This run uses the ASAP7 PDK with modified .lib files. The gates' delay, capacitance and power values were changed, so the results differ from those of the original ASAP7. The other PDK files (.lef, .gds, wire RC) are unchanged.

$ cat src/rtl/isa_pkg.sv
// ISA constants, field positions and LM/SM sequencer state type.
// Shared by the ID-stage decode blocks.
package isa_pkg;

  localparam logic [3:0] OP_LM = 4'b0110;
  localparam logic [3:0] OP_SM = 4'b0111;

  localparam int OPC_MSB  = 15;
  localparam int OPC_LSB  = 12;
  localparam int RA_MSB   = 11;
  localparam int RA_LSB   = 9;
  localparam int RB_MSB   = 8;
  localparam int RB_LSB   = 6;
  localparam int RC_MSB   = 5;
  localparam int RC_LSB   = 3;
  localparam int IMM6_MSB = 5;
  localparam int IMM9_MSB = 8;
  localparam int MASK_MSB = 7;

  typedef enum logic {
    IDLE = 1'b0,
    SEQ  = 1'b1
  } lmsm_state_e;

  function automatic logic is_lmsm(input logic [3:0] op);
    return (op == OP_LM) || (op == OP_SM);
  endfunction

endpackage

$ cat src/rtl/lmsm_pick.sv
// Priority picker over an 8-bit register mask.
// Ports: mask_i in; idx_o chosen bit, clr_o one-hot of it, one_o single bit set.
module lmsm_pick #(
  parameter bit ORDER_MSB_FIRST = 1'b0
) (
  input  logic [7:0] mask_i,
  output logic [2:0] idx_o,
  output logic [7:0] clr_o,
  output logic       one_o
);

  always_comb begin
    idx_o = '0;
    if (ORDER_MSB_FIRST) begin
      // later hits overwrite: highest set bit wins
      for (int i = 0; i < 8; i++)
        if (mask_i[i]) idx_o = 3'(i);
    end else begin
      for (int i = 7; i >= 0; i--)
        if (mask_i[i]) idx_o = 3'(i);
    end
    clr_o = (mask_i != '0) ? (8'd1 << idx_o) : 8'd0;
    one_o = (mask_i != '0) &&
            ((mask_i & (mask_i - 8'd1)) == '0);
  end

endmodule

$ cat src/rtl/id_lmsm_seq.sv
// ID-stage field extract and LM/SM expander into one transfer per cycle.
// Ports: ir_id/valid_id/stall_in/flush in; reg/imm fields, uop flags, hold_ifid out.
module id_lmsm_seq
  import isa_pkg::*;
#(
  parameter bit ORDER_MSB_FIRST = 1'b0
) (
  input  logic        clk,
  input  logic        rst_n,
  input  logic [15:0] ir_id,
  input  logic        valid_id,
  input  logic        stall_in,
  input  logic        flush,
  output logic [2:0]  reg1add_id,
  output logic [2:0]  reg2add_id,
  output logic [2:0]  reg3add_id,
  output logic [5:0]  imm6_id,
  output logic [8:0]  imm9_id,
  output logic        is_lm,
  output logic        is_sm,
  output logic        uop_valid,
  output logic        last_uop,
  output logic        hold_ifid
);

  lmsm_state_e state_q, state_d;
  logic [7:0]  mask_q, mask_d;
  logic [2:0]  ra_q, ra_d;
  logic [2:0]  k_q, k_d;
  logic [3:0]  op_q, op_d;

  logic [3:0]  opc;
  logic        seq;
  logic        micro;
  logic [7:0]  pmask;
  logic [2:0]  pidx;
  logic [7:0]  pclr;
  logic        pone;
  logic        pany;
  logic [3:0]  cur_op;
  logic [2:0]  cur_ra;
  logic [2:0]  cur_k;

  assign opc    = ir_id[OPC_MSB:OPC_LSB];
  assign seq    = (state_q == SEQ);
  assign micro  = seq || (valid_id && is_lmsm(opc));
  assign pmask  = seq ? mask_q : ir_id[MASK_MSB:0];
  assign pany   = (pmask != '0);
  assign cur_op = seq ? op_q : opc;
  assign cur_ra = seq ? ra_q : ir_id[RA_MSB:RA_LSB];
  assign cur_k  = seq ? k_q : 3'd0;

  lmsm_pick #(
    .ORDER_MSB_FIRST(ORDER_MSB_FIRST)
  ) u_pick (
    .mask_i(pmask),
    .idx_o (pidx),
    .clr_o (pclr),
    .one_o (pone)
  );

  always_ff @(posedge clk or negedge rst_n) begin
    if (!rst_n) begin
      state_q <= IDLE;
      mask_q  <= '0;
      ra_q    <= '0;
      k_q     <= '0;
      op_q    <= '0;
    end else begin
      state_q <= state_d;
      mask_q  <= mask_d;
      ra_q    <= ra_d;
      k_q     <= k_d;
      op_q    <= op_d;
    end
  end

  always_comb begin
    state_d    = state_q;
    mask_d     = mask_q;
    ra_d       = ra_q;
    k_d        = k_q;
    op_d       = op_q;
    reg1add_id = ir_id[RA_MSB:RA_LSB];
    reg2add_id = ir_id[RB_MSB:RB_LSB];
    reg3add_id = ir_id[RC_MSB:RC_LSB];
    imm6_id    = ir_id[IMM6_MSB:0];
    imm9_id    = ir_id[IMM9_MSB:0];
    uop_valid  = valid_id;
    last_uop   = 1'b1;
    hold_ifid  = 1'b0;
    is_lm      = 1'b0;
    is_sm      = 1'b0;

    if (micro) begin
      reg1add_id = cur_ra;
      reg2add_id = '0;
      reg3add_id = '0;
      imm6_id    = {3'b000, cur_k};
      imm9_id    = '0;
      uop_valid  = pany;
      last_uop   = pone || !pany;
      hold_ifid  = pany && !pone;
      is_lm      = pany && (cur_op == OP_LM);
      is_sm      = pany && (cur_op == OP_SM);
      if (cur_op == OP_LM) reg3add_id = pidx;
      else                 reg2add_id = pidx;
      if (pany && !pone) begin
        state_d = SEQ;
        mask_d  = pmask & ~pclr;
        ra_d    = cur_ra;
        op_d    = cur_op;
        k_d     = cur_k + 3'd1;
      end else begin
        state_d = IDLE;
        mask_d  = '0;
        k_d     = '0;
      end
    end

    if (stall_in) begin
      state_d   = state_q;
      mask_d    = mask_q;
      ra_d      = ra_q;
      k_d       = k_q;
      op_d      = op_q;
      hold_ifid = 1'b1;
    end

    if (flush) begin
      state_d   = IDLE;
      mask_d    = '0;
      k_d       = '0;
      uop_valid = 1'b0;
      hold_ifid = 1'b0;
    end

    // a squashed slot is not a transfer
    is_lm = is_lm && uop_valid;
    is_sm = is_sm && uop_valid;

    if (!rst_n) begin
      uop_valid = 1'b0;
      hold_ifid = 1'b0;
      is_lm     = 1'b0;
      is_sm     = 1'b0;
      last_uop  = 1'b0;
    end
  end

endmodule

$ cat config.mk
export PLATFORM = asap7
export DESIGN_NAME = id_lmsm_seq
export DESIGN_NICKNAME = d
export VERILOG_FILES = /design/src/rtl/isa_pkg.sv /design/src/rtl/lmsm_pick.sv /design/src/rtl/id_lmsm_seq.sv
export SDC_FILE = /design/constraint.sdc
export NUM_CORES = 1
export LEC_CHECK = 0
export ABC_AREA = 0
export BC_NLDM_LIB_FILES = /design/modified/asap7sc7p5t_AO_RVT_FF_nldm_211120.lib /design/modified/asap7sc7p5t_INVBUF_RVT_FF_nldm_220122.lib /design/modified/asap7sc7p5t_OA_RVT_FF_nldm_211120.lib /design/modified/asap7sc7p5t_SIMPLE_RVT_FF_nldm_211120.lib /design/modified/asap7sc7p5t_SEQ_RVT_FF_nldm_220123.lib
export BUFFER_PORTS_ARGS = -buffer_cell BUFx2_ASAP7_75t_R
export CAP_MARGIN = 0
export CORE_AREA = 1 1 7.8 8
export CORNER = BC
export CTS_CLUSTER_DIAMETER = 20
export CTS_CLUSTER_SIZE = 20
export DETAILED_ROUTE_END_ITERATION = 10
export DIE_AREA = 0 0 8.8 9
export PLACE_DENSITY = 0.77
export SETUP_SLACK_MARGIN = 5.0
export SLEW_MARGIN = 10
export SYNTH_ARGS = -nofsm -noshare
export SYNTH_HDL_FRONTEND = slang
export SYNTH_SLANG_ARGS = --single-unit
$ cat constraint.sdc
# times in ps, capacitances in fF
create_clock -name clk -period 345 [get_ports clk]
set_clock_uncertainty 20 [all_clocks]
set_input_delay 17.25 -clock clk [delete_from_list [all_inputs] [get_ports clk]]
set_output_delay 17.25 -clock clk [all_outputs]
set_load 1 [all_outputs]
$ cat asap7_excerpts/config.mk
# From asap7/config.mk (excerpt)
# The design's config.mk overrides what is set with ?=.
export DONT_USE_CELLS          = *x1p*_ASAP7* *xp*_ASAP7*
export DONT_USE_CELLS          += SDF* ICG*
export IO_PLACER_H             ?= M4
export IO_PLACER_V             ?= M5
export MIN_ROUTING_LAYER       ?= M2
export MIN_CLK_ROUTING_LAYER   ?= M4
export MAX_ROUTING_LAYER       ?= M7
$ cat asap7_excerpts/tech.lef
# From asap7/lef/asap7_tech_1x_201209.lef (excerpt)
LAYER M2
  TYPE ROUTING ;
  DIRECTION HORIZONTAL ;
  WIDTH 0.018 ;
  PITCH 0.045 0.036 ;
END M2
LAYER M3
  TYPE ROUTING ;
  DIRECTION VERTICAL ;
  PITCH 0.036 ;
  WIDTH 0.018 ;
END M3
LAYER M4
  TYPE ROUTING ;
  DIRECTION HORIZONTAL ;
  PITCH 0.048 ;
  WIDTH 0.024 ;
END M4
LAYER M5
  TYPE ROUTING ;
  DIRECTION VERTICAL ;
  PITCH 0.048 ;
  WIDTH 0.024 ;
END M5
LAYER M6
  TYPE ROUTING ;
  DIRECTION HORIZONTAL ;
  PITCH 0.064 ;
  WIDTH 0.032 ;
END M6
LAYER M7
  TYPE ROUTING ;
  DIRECTION VERTICAL ;
  PITCH 0.064 ;
  WIDTH 0.032 ;
  TYPE ROUTING ;
  DIRECTION VERTICAL ;
END M7
# From asap7/lef/asap7sc7p5t_28_R_1x_220121a.lef (excerpt)
SITE asap7sc7p5t
  CLASS CORE ;
  SIZE 0.054 BY 0.270 ;
END asap7sc7p5t
$ cat asap7_excerpts/setRC.tcl
# From asap7/setRC.tcl (excerpt)
# Resistance in kohm and capacitance in fF, per um of wire. Final timing uses extracted values instead.
set_layer_rc -layer M2 -resistance 4.62311E-02 -capacitance 1.84542E-01
set_layer_rc -layer M3 -resistance 3.63251E-02 -capacitance 1.53955E-01
set_layer_rc -layer M4 -resistance 2.03083E-02 -capacitance 1.89434E-01
set_layer_rc -layer M5 -resistance 1.93005E-02 -capacitance 1.71593E-01
set_layer_rc -layer M6 -resistance 1.18619E-02 -capacitance 1.76146E-01
set_layer_rc -layer M7 -resistance 1.25311E-02 -capacitance 1.47030E-01
set_wire_rc -signal -resistance 3.23151E-02 -capacitance 1.73323E-01
set_wire_rc -clock -resistance 5.13971E-02 -capacitance 1.44549E-01
$ cat asap7_excerpts/modified/cells.lib
/* modified .lib: these are not the original PDK's values */
/* Excerpt of the modified library that the flow read. Cells: for some kinds of gate, the type with
   the most instances after synthesis of run 1. Some cells of the worst setup path after synthesis
   of run 1 are included. Some of that path's arcs have their delay table, with only the index
   points near the path's slews and loads. Where several tables fit an arc's edges, the slowest sets
   its delay; tables that set no delay on this path are left out. The other tables are samples, cut
   to their first index points. All files have the units and conditions of the first. Everything
   else is left out. */
/* /design/modified/asap7sc7p5t_AO_RVT_FF_nldm_211120.lib (modified) */
library (asap7sc7p5t_AO_RVT_FF_nldm_211120) {
  delay_model : table_lookup;
  capacitive_load_unit (1,ff);
  leakage_power_unit : "1pW";
  time_unit : "1ps";
  voltage_unit : "1V";
  nom_voltage : 0.77;
  lu_table_template (delay_template_7x7_x1) {
    variable_1 : input_net_transition;
    variable_2 : total_output_net_capacitance;
  }
  cell (AO21x1_ASAP7_75t_R) {
    area : 0.08748;
    leakage_power () {
      value : 85.2957;
    }
    pin (Y) {
      direction : output;
      function : "(A1 * A2) + (B)";
    }
    pin (A1) {
      direction : input;
      capacitance : 0.651008;
    }
    pin (A2) {
      direction : input;
      capacitance : 0.665882;
    }
    pin (B) {
      direction : input;
      capacitance : 0.666186;
    }
  }
  cell (AO221x1_ASAP7_75t_R) {
    area : 0.1458;
    pin (Y) {
      direction : output;
      function : "(A1 * A2) + (B1 * B2) + (C)";
      timing () {
        related_pin : "A2";
        timing_sense : positive_unate;
        timing_type : combinational;
        when : "(A1 * B1 * !B2 * !C)";
        cell_fall (delay_template_7x7_x1) {
          index_1 ("5, 10");
          index_2 ("0.72, 1.44");
          values ( \
            "18.5621, 20.8135", \
            "19.4806, 21.7449" \
          );
        }
      }
    }
    pin (A1) {
      direction : input;
      capacitance : 0.550618;
    }
    pin (A2) {
      direction : input;
      capacitance : 0.514723;
    }
    pin (B1) {
      direction : input;
      capacitance : 0.598957;
    }
    pin (B2) {
      direction : input;
      capacitance : 0.564465;
    }
    pin (C) {
      direction : input;
      capacitance : 0.561133;
    }
  }
}
/* /design/modified/asap7sc7p5t_INVBUF_RVT_FF_nldm_220122.lib (modified) */
library (asap7sc7p5t_INVBUF_RVT_FF_nldm_211120) {
  lu_table_template (delay_template_7x7_x1) {
    variable_1 : input_net_transition;
    variable_2 : total_output_net_capacitance;
  }
  cell (BUFx2_ASAP7_75t_R) {
    area : 0.0729;
    leakage_power () {
      value : 73.062;
    }
    pin (Y) {
      direction : output;
      function : "A";
    }
    pin (A) {
      direction : input;
      capacitance : 0.871333;
    }
  }
  cell (BUFx6f_ASAP7_75t_R) {
    area : 0.1458;
    pin (Y) {
      direction : output;
      function : "A";
      timing () {
        related_pin : "A";
        timing_sense : positive_unate;
        timing_type : combinational;
        cell_fall (delay_template_7x7_x1) {
          index_1 ("40, 80");
          index_2 ("2.88, 5.76, 11.52, 23.04");
          values ( \
            "22.106, 23.9454, 26.9516, 32.2028", \
            "28.6691, 30.6693, 33.9023, 39.3372" \
          );
        }
      }
    }
    pin (A) {
      direction : input;
      capacitance : 2.01307;
    }
  }
  cell (INVx1_ASAP7_75t_R) {
    area : 0.04374;
    leakage_power () {
      value : 36.5301;
    }
    pin (Y) {
      direction : output;
      function : "!A";
      timing () {
        related_pin : "A";
        timing_sense : negative_unate;
        timing_type : combinational;
        cell_rise (delay_template_7x7_x1) {
          index_1 ("5, 10");
          index_2 ("0.72, 1.44, 2.88");
          values ( \
            "6.17767, 8.52665, 13.1263", \
            "7.93568, 10.5269, 15.1058" \
          );
        }
      }
    }
    pin (A) {
      direction : input;
      capacitance : 0.923017;
    }
  }
}
/* /design/modified/asap7sc7p5t_OA_RVT_FF_nldm_211120.lib (modified) */
library (asap7sc7p5t_OA_RVT_FF_nldm_211120) {
  lu_table_template (delay_template_7x7_x1) {
    variable_1 : input_net_transition;
    variable_2 : total_output_net_capacitance;
  }
  cell (OA21x2_ASAP7_75t_R) {
    area : 0.10206;
    leakage_power () {
      value : 161.014;
    }
    pin (Y) {
      direction : output;
      function : "(A1 * B) + (A2 * B)";
      timing () {
        related_pin : "A1";
        timing_sense : positive_unate;
        timing_type : combinational;
        cell_rise (delay_template_7x7_x1) {
          index_1 ("5, 10");
          index_2 ("1.44, 2.88, 5.76");
          values ( \
            "14.5177, 16.8666, 20.8902", \
            "15.8742, 18.2237, 22.2441" \
          );
        }
      }
    }
    pin (A1) {
      direction : input;
      capacitance : 0.908985;
    }
    pin (A2) {
      direction : input;
      capacitance : 0.95328;
    }
    pin (B) {
      direction : input;
      capacitance : 0.935392;
    }
  }
}
/* /design/modified/asap7sc7p5t_SIMPLE_RVT_FF_nldm_211120.lib (modified) */
library (asap7sc7p5t_SIMPLE_RVT_FF_nldm_250407) {
  lu_table_template (delay_template_7x7) {
    variable_1 : input_net_transition;
    variable_2 : total_output_net_capacitance;
  }
  power_lut_template (power_template_7x7) {
    variable_1 : input_transition_time;
    variable_2 : total_output_net_capacitance;
  }
  cell (AND2x4_ASAP7_75t_R) {
    area : 0.1458;
    pin (Y) {
      direction : output;
      function : "(A * B)";
      timing () {
        related_pin : "A";
        timing_sense : positive_unate;
        timing_type : combinational;
        cell_fall (delay_template_7x7) {
          index_1 ("10, 20");
          index_2 ("2.88, 5.76");
          values ( \
            "19.4839, 22.2064", \
            "23.5139, 26.2343" \
          );
        }
      }
    }
    pin (A) {
      direction : input;
      capacitance : 1.26368;
    }
    pin (B) {
      direction : input;
      capacitance : 1.21778;
    }
  }
  cell (AND3x1_ASAP7_75t_R) {
    area : 0.08748;
    cell_leakage_power : 85.1166;
    leakage_power () {
      value : 85.1166;
    }
    pin (Y) {
      direction : output;
      function : "(A * B * C)";
      internal_power () {
        related_pin : "C";
        rise_power (power_template_7x7) {
          index_1 ("5, 10, 20");
          index_2 ("0.72, 1.44");
          values ( \
            "0.351261, 0.3608", \
            "0.340904, 0.35034", \
            "0.331294, 0.337467" \
          );
        }
      }
    }
    pin (A) {
      direction : input;
      capacitance : 0.731721;
    }
    pin (B) {
      direction : input;
      capacitance : 0.685941;
    }
    pin (C) {
      direction : input;
      capacitance : 0.722867;
    }
  }
  cell (MAJx2_ASAP7_75t_R) {
    area : 0.13122;
    cell_leakage_power : 103.259;
    leakage_power () {
      value : 103.259;
    }
    pin (Y) {
      direction : output;
      function : "(A * B) + (A * C) + (B * C)";
      timing () {
        related_pin : "A";
        timing_sense : positive_unate;
        timing_type : combinational;
        cell_rise (delay_template_7x7) {
          index_1 ("5, 10, 20");
          index_2 ("1.44, 2.88, 5.76");
          values ( \
            "24.9512, 28.8115, 35.4154", \
            "27.1198, 30.9741, 37.5619", \
            "31.4095, 35.2524, 41.8247" \
          );
        }
      }
    }
    pin (A) {
      direction : input;
      capacitance : 0.844914;
    }
    pin (B) {
      direction : input;
      capacitance : 1.6009;
    }
    pin (C) {
      direction : input;
      capacitance : 1.37864;
    }
  }
  cell (NAND2x1_ASAP7_75t_R) {
    area : 0.08748;
    cell_leakage_power : 46.0044;
    leakage_power () {
      value : 46.0044;
    }
    pin (Y) {
      direction : output;
      function : "(!A) + (!B)";
      internal_power () {
        related_pin : "B";
        rise_power (power_template_7x7) {
          index_1 ("5, 10, 20");
          index_2 ("0.72, 1.44, 2.88");
          values ( \
            "0.32892, 0.359616, 0.387702", \
            "0.299994, 0.326626, 0.357603", \
            "0.289768, 0.3057, 0.327075" \
          );
        }
      }
    }
    pin (A) {
      direction : input;
      capacitance : 1.48899;
    }
    pin (B) {
      direction : input;
      capacitance : 1.49116;
    }
  }
  cell (NAND2x2_ASAP7_75t_R) {
    area : 0.1458;
    pin (Y) {
      direction : output;
      function : "(!A) + (!B)";
      timing () {
        related_pin : "A";
        timing_sense : negative_unate;
        timing_type : combinational;
        cell_rise (delay_template_7x7) {
          index_1 ("10, 20, 40");
          index_2 ("2.88, 5.76, 11.52");
          values ( \
            "9.55794, 12.8687, 19.3568", \
            "12.3101, 15.7642, 22.2726", \
            "16.3818, 20.886, 28.1543" \
          );
        }
      }
    }
    pin (A) {
      direction : input;
      capacitance : 2.89674;
    }
    pin (B) {
      direction : input;
      capacitance : 3.06603;
    }
  }
  cell (NOR2x1_ASAP7_75t_R) {
    area : 0.08748;
    cell_leakage_power : 48.1665;
    leakage_power () {
      value : 48.1665;
    }
    pin (Y) {
      direction : output;
      function : "(!A * !B)";
      timing () {
        related_pin : "A";
        timing_sense : negative_unate;
        timing_type : combinational;
        cell_rise (delay_template_7x7) {
          index_1 ("5, 10");
          index_2 ("0.72, 1.44, 2.88");
          values ( \
            "6.58985, 8.42458, 12.0131", \
            "7.77353, 9.66682, 13.2732" \
          );
        }
      }
    }
    pin (A) {
      direction : input;
      capacitance : 1.41627;
    }
    pin (B) {
      direction : input;
      capacitance : 1.43545;
    }
  }
  cell (OR3x1_ASAP7_75t_R) {
    area : 0.08748;
    cell_leakage_power : 89.5522;
    leakage_power () {
      value : 89.5522;
    }
    pin (Y) {
      direction : output;
      function : "(A) + (B) + (C)";
      timing () {
        related_pin : "A";
        timing_sense : positive_unate;
        timing_type : combinational;
        cell_rise (delay_template_7x7) {
          index_1 ("5, 10");
          index_2 ("0.72, 1.44, 2.88");
          values ( \
            "9.08683, 10.9802, 14.5289", \
            "10.3669, 12.2626, 15.8182" \
          );
        }
      }
    }
    pin (A) {
      direction : input;
      capacitance : 0.908636;
    }
    pin (B) {
      direction : input;
      capacitance : 0.85233;
    }
    pin (C) {
      direction : input;
      capacitance : 0.898313;
    }
  }
  cell (TIEHIx1_ASAP7_75t_R) {
    area : 0.04374;
    cell_leakage_power : 0.925385;
    leakage_power () {
      value : 0.925385;
    }
    pin (H) {
      direction : output;
      function : "1";
    }
  }
  cell (XOR2x2_ASAP7_75t_R) {
    area : 0.16038;
    cell_leakage_power : 141.948;
    leakage_power () {
      value : 141.948;
    }
    pin (Y) {
      direction : output;
      function : "(A * !B) + (!A * B)";
      timing () {
        related_pin : "A";
        timing_sense : non_unate;
        timing_type : combinational;
        cell_rise (delay_template_7x7) {
          index_1 ("5, 10");
          index_2 ("1.44, 2.88, 5.76");
          values ( \
            "22.5321, 25.0538, 29.3465", \
            "23.9633, 26.4891, 30.781" \
          );
        }
      }
    }
    pin (A) {
      direction : input;
      capacitance : 1.19499;
    }
    pin (B) {
      direction : input;
      capacitance : 1.29809;
    }
  }
}
/* /design/modified/asap7sc7p5t_SEQ_RVT_FF_nldm_220123.lib (modified) */
library (asap7sc7p5t_SEQ_RVT_FF_nldm_220123) {
  lu_table_template (delay_template_7x7) {
    variable_1 : input_net_transition;
    variable_2 : total_output_net_capacitance;
  }
  power_lut_template (passive_power_template_7x1) {
    variable_1 : input_transition_time;
  }
  cell (DFFASRHQNx1_ASAP7_75t_R) {
    area : 0.37908;
    leakage_power () {
      value : 125.843;
    }
    pin (QN) {
      direction : output;
      function : "IQN";
      timing () {
        related_pin : "CLK";
        timing_sense : non_unate;
        timing_type : rising_edge;
        cell_fall (delay_template_7x7) {
          index_1 ("5, 10, 20");
          index_2 ("5.76, 11.52");
          values ( \
            "72.1791, 92.0649", \
            "74.1439, 94.0289", \
            "77.7344, 97.616" \
          );
        }
      }
    }
    pin (CLK) {
      direction : input;
      capacitance : 0.598751;
      internal_power () {
        when : "(!D * !RESETN * !SETN * !QN)";
        rise_power (passive_power_template_7x1) {
          index_1 ("5, 10, 20");
          values ( \
            "0.377985, 0.372516, 0.367218" \
          );
        }
      }
    }
    pin (D) {
      direction : input;
      capacitance : 0.741881;
    }
    pin (RESETN) {
      direction : input;
      capacitance : 0.955462;
    }
    pin (SETN) {
      direction : input;
      capacitance : 1.38571;
    }
    ff (IQN,IQNN) {
      clear : "!SETN";
      clocked_on : "CLK";
      next_state : "!D";
      preset : "!RESETN";
    }
  }
}
# results with the modified .lib
# == Cells and area after synthesis of run 1, for the excerpt's cell types ==
# synth_cell_usage
cell,count,total_area_um2
INVx1,23,1.006
NAND2x1,19,1.662
DFFASRHQNx1,18,6.823
AND3x1,17,1.487
AO21x1,15,1.312
NOR2x1,14,1.225
OA21x2,12,1.225
OR3x1,11,0.962
BUFx2,6,0.437
BUFx6f,3,0.437
AO221x1,2,0.292
XOR2x2,1,0.160
AND2x4,1,0.146
NAND2x2,1,0.146
MAJx2,1,0.131
TIEHIx1,1,0.044
other types (18),56,6.328
all cells,201,23.824

# == Cell delays on the worst setup path before layout of run 1 ==
# OpenSTA, ideal clock, no wires.
# synth_path_start
path_kind,reg-to-reg
launch_clk_at_ps,0.0
# synth_arcs
cell,arc,edges,input_slew_ps,load_fF,arc_delay_ps
DFFASRHQNx1,CLK->QN,rise->fall,0.0,7.94,77.7
BUFx6f,A->Y,fall->fall,64.5,10.19,30.5
AND2x4,A->Y,fall->fall,14.8,1.31,19.9
AO221x1,A2->Y,fall->fall,6.5,1.38,20.9
AO32x2,B2->Y,fall->fall,11.3,3.45,27.8
NAND2x2,A->Y,fall->rise,13.7,3.51,11.3
BUFx6f,A->Y,rise->rise,14.1,11.38,19.4
AO32x2,A1->Y,rise->rise,15.8,0.74,19.4
# synth_path_end
arrival_ps,227.1
t_required_ps,306.1
slack_ps,79.0

# results with the modified .lib
==> impl_metrics.json, run 1 <==
{
  "fin_nets": 312,
  "yosys-top-cells-area": "DFFASRHQNx1, NAND2x1, AND3x1, AO21x1, NOR2x1",
  "drv_slew": 0,
  "r2r-start": "seq",
  "drt_iter0_markers": 62,
  "cp_data_required_time_ps": 308,
  "path_clk_slew_ps": 29,
  "area_growth_pct": 31.3,
  "gp_congestion": 0.540,
  "crit_path_cell_trace": "BUFx12 -> OR2x2 -> OA21x2 -> AO221x1 -> AO32x2 -> NAND2x2 -> AO32x1 -> BUFx2",
  "rrSetupSlack_ps": 43,
  "ys_seq_area_share_pct": 28.6,
  "fmax_mhz": 3050,
  "path_buf_inv": 2,
  "ys_types": 34,
  "start_util_pct": 52.3,
  "cp_max_fo": 25,
  "async_flop_share_pct": 100,
  "relSlewSlack_pct": 77.4,
  "die_w_um": 8.80,
  "wl_m3_um": 294,
  "cts_tree": "done",
  "critPathTopFamily": "compound AO/OA/AOI/OAI gates",
  "dp_cells": 305,
  "htreeDepth": 1,
  "start_kind": "flop",
  "drv_cap": 0,
  "power_density_mw_per_mm2": 6720,
  "die-height_um": 9,
  "setup.worst_path.start": "seq",
  "rr_endpoint": "seq",
  "syn_avg_cell_area_um2": 0.119,
  "worst_pin_slew_ps": 72.4,
  "via_per_inst": 6.71,
  "ys.flop_type": "DFFASRHQNx1",
  "fin_crit_sh_pct": 95.1,
  "wl_m2_um": 220,
  "synth-seq-cells": 18,
  "drtAntennaViolNets": 0,
  "clockRootBuffer": "BUFx2",
  "rsz0062_at_grt": "no",
  "finalSetupTns_ps": 0,
  "grt_max_degree": 50,
  "dieArea_um2": 79.2,
  "drive_gt1_share_pct": 44.1,
  "io_buffers": 49,
  "path_class": "flop to output pin",
  "p_leak_nw": 18.2,
  "pin_count": 50,
  "routed_wirelength_um": 611,
  "grt_pass1_wl_um": 958,
  "peakVddDrop_mv": 1.68,
  "cts_sinks": 18,
  "drt_drc_violations_left": 0,
  "synth_top_area_cell": "DFFASRHQNx1",
  "wl_m4_um": 83,
  "finalHoldViolCount": 0,
  "dr.pass1.iters": 2,
  "end_kind": "output pin",
  "clockBufferDepth": 2,
  "grt-ovfl-total": 0,
  "synth_top_area_share_pct": 28.6,
  "clock_latency_ps": 39,
  "fin_crit_ps": 328,
  "fp-row-count": 25,
  "antenna_cells": 0,
  "numCtsBuffers": 3,
  "coreArea_um2": 45.6,
  "grt_pass1_vias": 2031,
  "outcome": "completed",
  "finalSetupViolCount": 0,
  "place_hpwl_um": 435,
  "yosysMostFrequentCell": "INVx1",
  "yosys_warnings": 1,
  "wl_per_cell_um": 1.80,
  "n_fill_cell": 260,
  "final_cells": 340,
  "synth_common_cells": "INVx1, NAND2x1, DFFASRHQNx1",
  "vias": 2282,
  "hold_path.class": "input port to asynchronous set/reset pin",
  "synth_cells": 201,
  "worstPathArrival_ps": 291,
  "cp_slowest_cell": "DFFASRHQNx1",
  "mappedNetlistArea_um2": 23.8,
  "fin_util_pct": 68.7,
  "r2r_cells": 8,
  "cp_slowest_stage_delay_ps": 73,
  "track_usage_pct": 9.48
}
## where the power goes
part	leakage (nW)	switching (mW)	internal (mW)
Clock	0.192	0.0297	0.0165
Combinational	16.7	0.0451	0.0370
Sequential	1.31	0.00821	0.0738
## state kept, by name, summed over array words and instances (netlist names)
name and flops:
mask_q 7, k_q 3, op_q 4, seq 1
ra_q 3
## area by class of cell
| type | count | area, um2 | share of cell area (%) |
|---|---|---|---|
| clock buffers | 4 | 0.335 | 1.07 |
| multi-input cells | 145 | 14.6 | 46.7 |
| tie cells | 18 | 0.787 | 2.52 |
| repair buffers | 81 | 6.18 | 19.8 |
| inverters | 24 | 1.08 | 3.45 |
| flip-flops and latches | 18 | 6.82 | 21.8 |
| well taps | 50 | 1.46 | 4.66 |
## per-layer routing
metal	vias to the layer above	part of all wire (%)	global-route usage, %
M5	0	2.0	2.19
M7	-	0	0
M4	20	14	2.08
M6	0	0	0
M2	1217	36	22.3
M1	862	-	-
M3	183	48	19.3
## what timing repair did
action,CTS,global route
setup endpoints to repair,1,1
setup buffers,1,5
pin swaps,0,1
hold buffers,24,0
cloned,0,1
endpoints found under the hold margin,32,0
resized for setup,2,1
## worst max path at each step
stage,to,slack [ps],cells after the start
2_1_floorplan,k_q[1],79,7
3_3_place_gp,hold_ifid,47,8
3_5_place_dp,hold_ifid,43,8
4_1_cts,hold_ifid,9,8
5_1_grt,hold_ifid,10,8
6_report,hold_ifid,17,8
## logic make-up (layout without fill, tap and decap cells)
| family | count (synthesis) | count (layout) | share of synthesized area (%) |
|---|---|---|---|
| AND/OR/NAND/NOR | 85 | 85 | 32.6 |
| AO/OA/AOI/OAI | 58 | 58 | 27.6 |
| buffers and inverters | 37 | 109 | 9.79 |
| flip-flops | 18 | 18 | 28.6 |
| adder cells (fa/ha/maj) | 1 | 1 | 0.551 |
| other | 1 | 18 | 0.184 |
| XOR/XNOR | 1 | 1 | 0.673 |
## tightest hold or removal path: stages
cell	delay, ps
BUFx2	11
BUFx2	13
BUFx2	17
BUFx2	39
## metrics by stage
stage / power [mW] / hold WS, ps / cell area [um2] / worst slack, ps
3_3_place_gp: 0.158 / 4.41 / 28.5 / 46.6
6_report: 0.210 / 0.316 / 31.3 / 17.0
2_1_floorplan: 0.137 / -24.4 / 24.6 / 79.0
4_1_cts: 0.208 / 0.0106 / 30.7 / 8.81
3_5_place_dp: 0.159 / 4.91 / 28.5 / 42.8
5_1_grt: 0.216 / 2.12 / 31.3 / 10.5
## placed cells by master (no fill, tap or decap), types with 8 or more instances in the layout
master and count:
AND3x1 17, OA21x2 12, AOI22x1 8, AO21x1 15, NOR2x1 14, INVx1 23, AND2x2 10, DFFASRHQNx1 18
BUFx2 76, OR3x1 11, NAND2x1 19, TIEHIx1 18
No activity file was read; power rests on OpenSTA's default activity.
==> inputs of run 2 (changes only) <==
--- a/config.mk
+++ b/config.mk
@@ -7,7 +7,7 @@
 export LEC_CHECK = 0
 export ABC_AREA = 0
 export BC_NLDM_LIB_FILES = /design/modified/asap7sc7p5t_AO_RVT_FF_nldm_211120.lib /design/modified/asap7sc7p5t_INVBUF_RVT_FF_nldm_220122.lib /design/modified/asap7sc7p5t_OA_RVT_FF_nldm_211120.lib /design/modified/asap7sc7p5t_SIMPLE_RVT_FF_nldm_211120.lib /design/modified/asap7sc7p5t_SEQ_RVT_FF_nldm_220123.lib
-export BUFFER_PORTS_ARGS = -buffer_cell BUFx2_ASAP7_75t_R
+export BUFFER_PORTS_ARGS = -buffer_cell BUFx3_ASAP7_75t_R
 export CAP_MARGIN = 0
 export CORE_AREA = 1 1 7.8 8
 export CORNER = BC
# results with the modified .lib
==> run 2 against run 1 <==
Compared with the run above:
- count of clock-buffer cells in the layout shrank 1
- flip-flop and latch count is the same
- global-route usage shrank 0.079 points
- non-clock buffer count grew 3
- first-iteration DRC count grew 42%
- critical path depth is the same
- via count shrank 0.96%
- sequential power is essentially flat
- critical path type unchanged
- critical endpoint unchanged
==> impl_metrics.json, run 2 (same netlist as run 1, synthesis figures left out) <==
{
  "finalHoldViolCount": 0,
  "grt_max_degree": 50,
  "relSlewSlack_pct": 77.3,
  "grt_pass1_wl_um": 955,
  "final_cell_mix": "BUFx3, BUFx2, INVx1",
  "power_density_mw_per_mm2": 6420,
  "antenna_cells": 0,
  "grt_pass1_vias": 2054,
  "worst_pin_slew_ps": 72.6,
  "cp_slowest_stage_delay_ps": 74,
  "rsz0062_at_grt": "no",
  "p_leak_nw": 19.1,
  "grt-ovfl-total": 0,
  "power.total_mw": 0.206,
  "rrSetupSlack_ps": 40,
  "fmax_mhz": 3020,
  "gp_congestion": 0.542,
  "coreArea_um2": 45.6,
  "whs_ps": 1.94,
  "top_register": "mask_q",
  "start_util_pct": 52.3,
  "path_clk_slew_ps": 26,
  "pin_count": 50,
  "routed_wirelength_um": 610,
  "cp_data_required_time_ps": 308,
  "dieArea_um2": 79.2,
  "fin_crit_ps": 331,
  "clockRootBuffer": "BUFx2",
  "finalSetupViolCount": 0,
  "drive_gt1_share_pct": 44.5,
  "cts_tree": "done",
  "end_kind": "output pin",
  "drt_drc_violations_left": 0,
  "area_growth_pct": 34.8,
  "final_common_cell": "BUFx3",
  "fin_util_pct": 70.5,
  "via_per_inst": 6.61,
  "largest_reg_flops": 7,
  "drv_cap": 0,
  "finalWorstSetupSlack_ps": 13.6,
  "start_kind": "flop",
  "crit_path_cell_trace": "BUFx12 -> OR2x2 -> OA21x2 -> AO221x1 -> AO32x2 -> NAND2x2 -> AO32x1 -> BUFx3",
  "wl_per_cell_um": 1.78,
  "cts_sinks": 18,
  "dr.pass1.iters": 3,
  "drtAntennaViolNets": 0,
  "fp-row-count": 25,
  "track_usage_pct": 9.40,
  "clock_latency_ps": 38,
  "io_buffers": 49,
  "fin_crit_sh_pct": 96.0,
  "dpl_worst_slack_ps": 43.2,
  "worstPathArrival_ps": 294,
  "place_hpwl_um": 427,
  "peakVddDrop_mv": 1.61,
  "largestRegisters": "mask_q (7), op_q (4)",
  "die_w_um": 8.80,
  "vias": 2260,
  "cp_slowest_cell": "DFFASRHQNx1",
  "drv_slew": 0,
  "hold_path.class": "input port to flop",
  "path_class": "flop to output pin",
  "outcome": "completed",
  "drt_iter0_markers": 88,
  "clockBufferDepth": 2,
  "finalSetupTns_ps": 0,
  "cp_max_fo": 25,
  "fin_nets": 315,
  "numCtsBuffers": 3,
  "htreeDepth": 1,
  "die-height_um": 9
}
## run 2: area by class of cell
| type | count | area (um2) |
|---|---|---|
| Tap cell | 50 | 1.46 |
| Fill cell | 252 | 13.5 |
| Clock buffer | 3 | 0.219 |
| Timing Repair Buffer | 84 | 7.12 |
| Tie cell | 18 | 0.787 |
| Multi-Input combinational cell | 145 | 14.6 |
| Sequential cell | 18 | 6.82 |
| Inverter | 24 | 1.08 |
## run 2: timing repair
item	CTS	global route
resized for setup	2	1
setup buffers	1	5
pin swaps	0	1
endpoints found under the setup margin	1	2
endpoints found under the hold margin	35	0
gates cloned	0	1
hold buffers	27	0
## run 2: per-stage QoR
step,cell area [um2],std cells
after global placement,29.2,305
after detailed placement,29.2,305
final,32.1,342
after global routing,32.1,342
after CTS,31.5,336
after floorplan,24.6,218
## run 2: routing by layer
metal | wire, um | track usage (%)
M2 | 217 | 20.8
M3 | 292 | 19.3
M4 | 81 | 2.34
M5 | 19 | 3.15
M6 | 0 | 0
M7 | 0 | 0
## run 2: worst max-delay path: cells and delay by family, from the launching register on
kind | cells | cell delay (ps)
flops | 1 | 74
simple gates | 2 | 38
compound gates | 4 | 84
buf+inv | 2 | 50
## run 2: power by group
part	switching [mW]	internal [mW]	leakage, nW	total [mW]
Sequential	0.00802	0.0737	1.31	0.0818
Combinational	0.0457	0.0414	17.7	0.0872
Clock	0.0274	0.00964	0.110	0.0371
## run 2: path summary, 6_finish.rpt
| path | startpoint | end | cells after the start |
|---|---|---|---|
| worst max-delay path | seq | hold_ifid | 8 |
| worst min-delay path | ir_id[15] | op_q[3] | 5 |
| worst max register to register | seq | seq | 8 |
| worst min register to register | op_q[3] | op_q[3] | 1 |
| max in group asynchronous | rst_n | mask_q[4] | 5 |
| min in group asynchronous | rst_n | ra_q[1] | 5 |
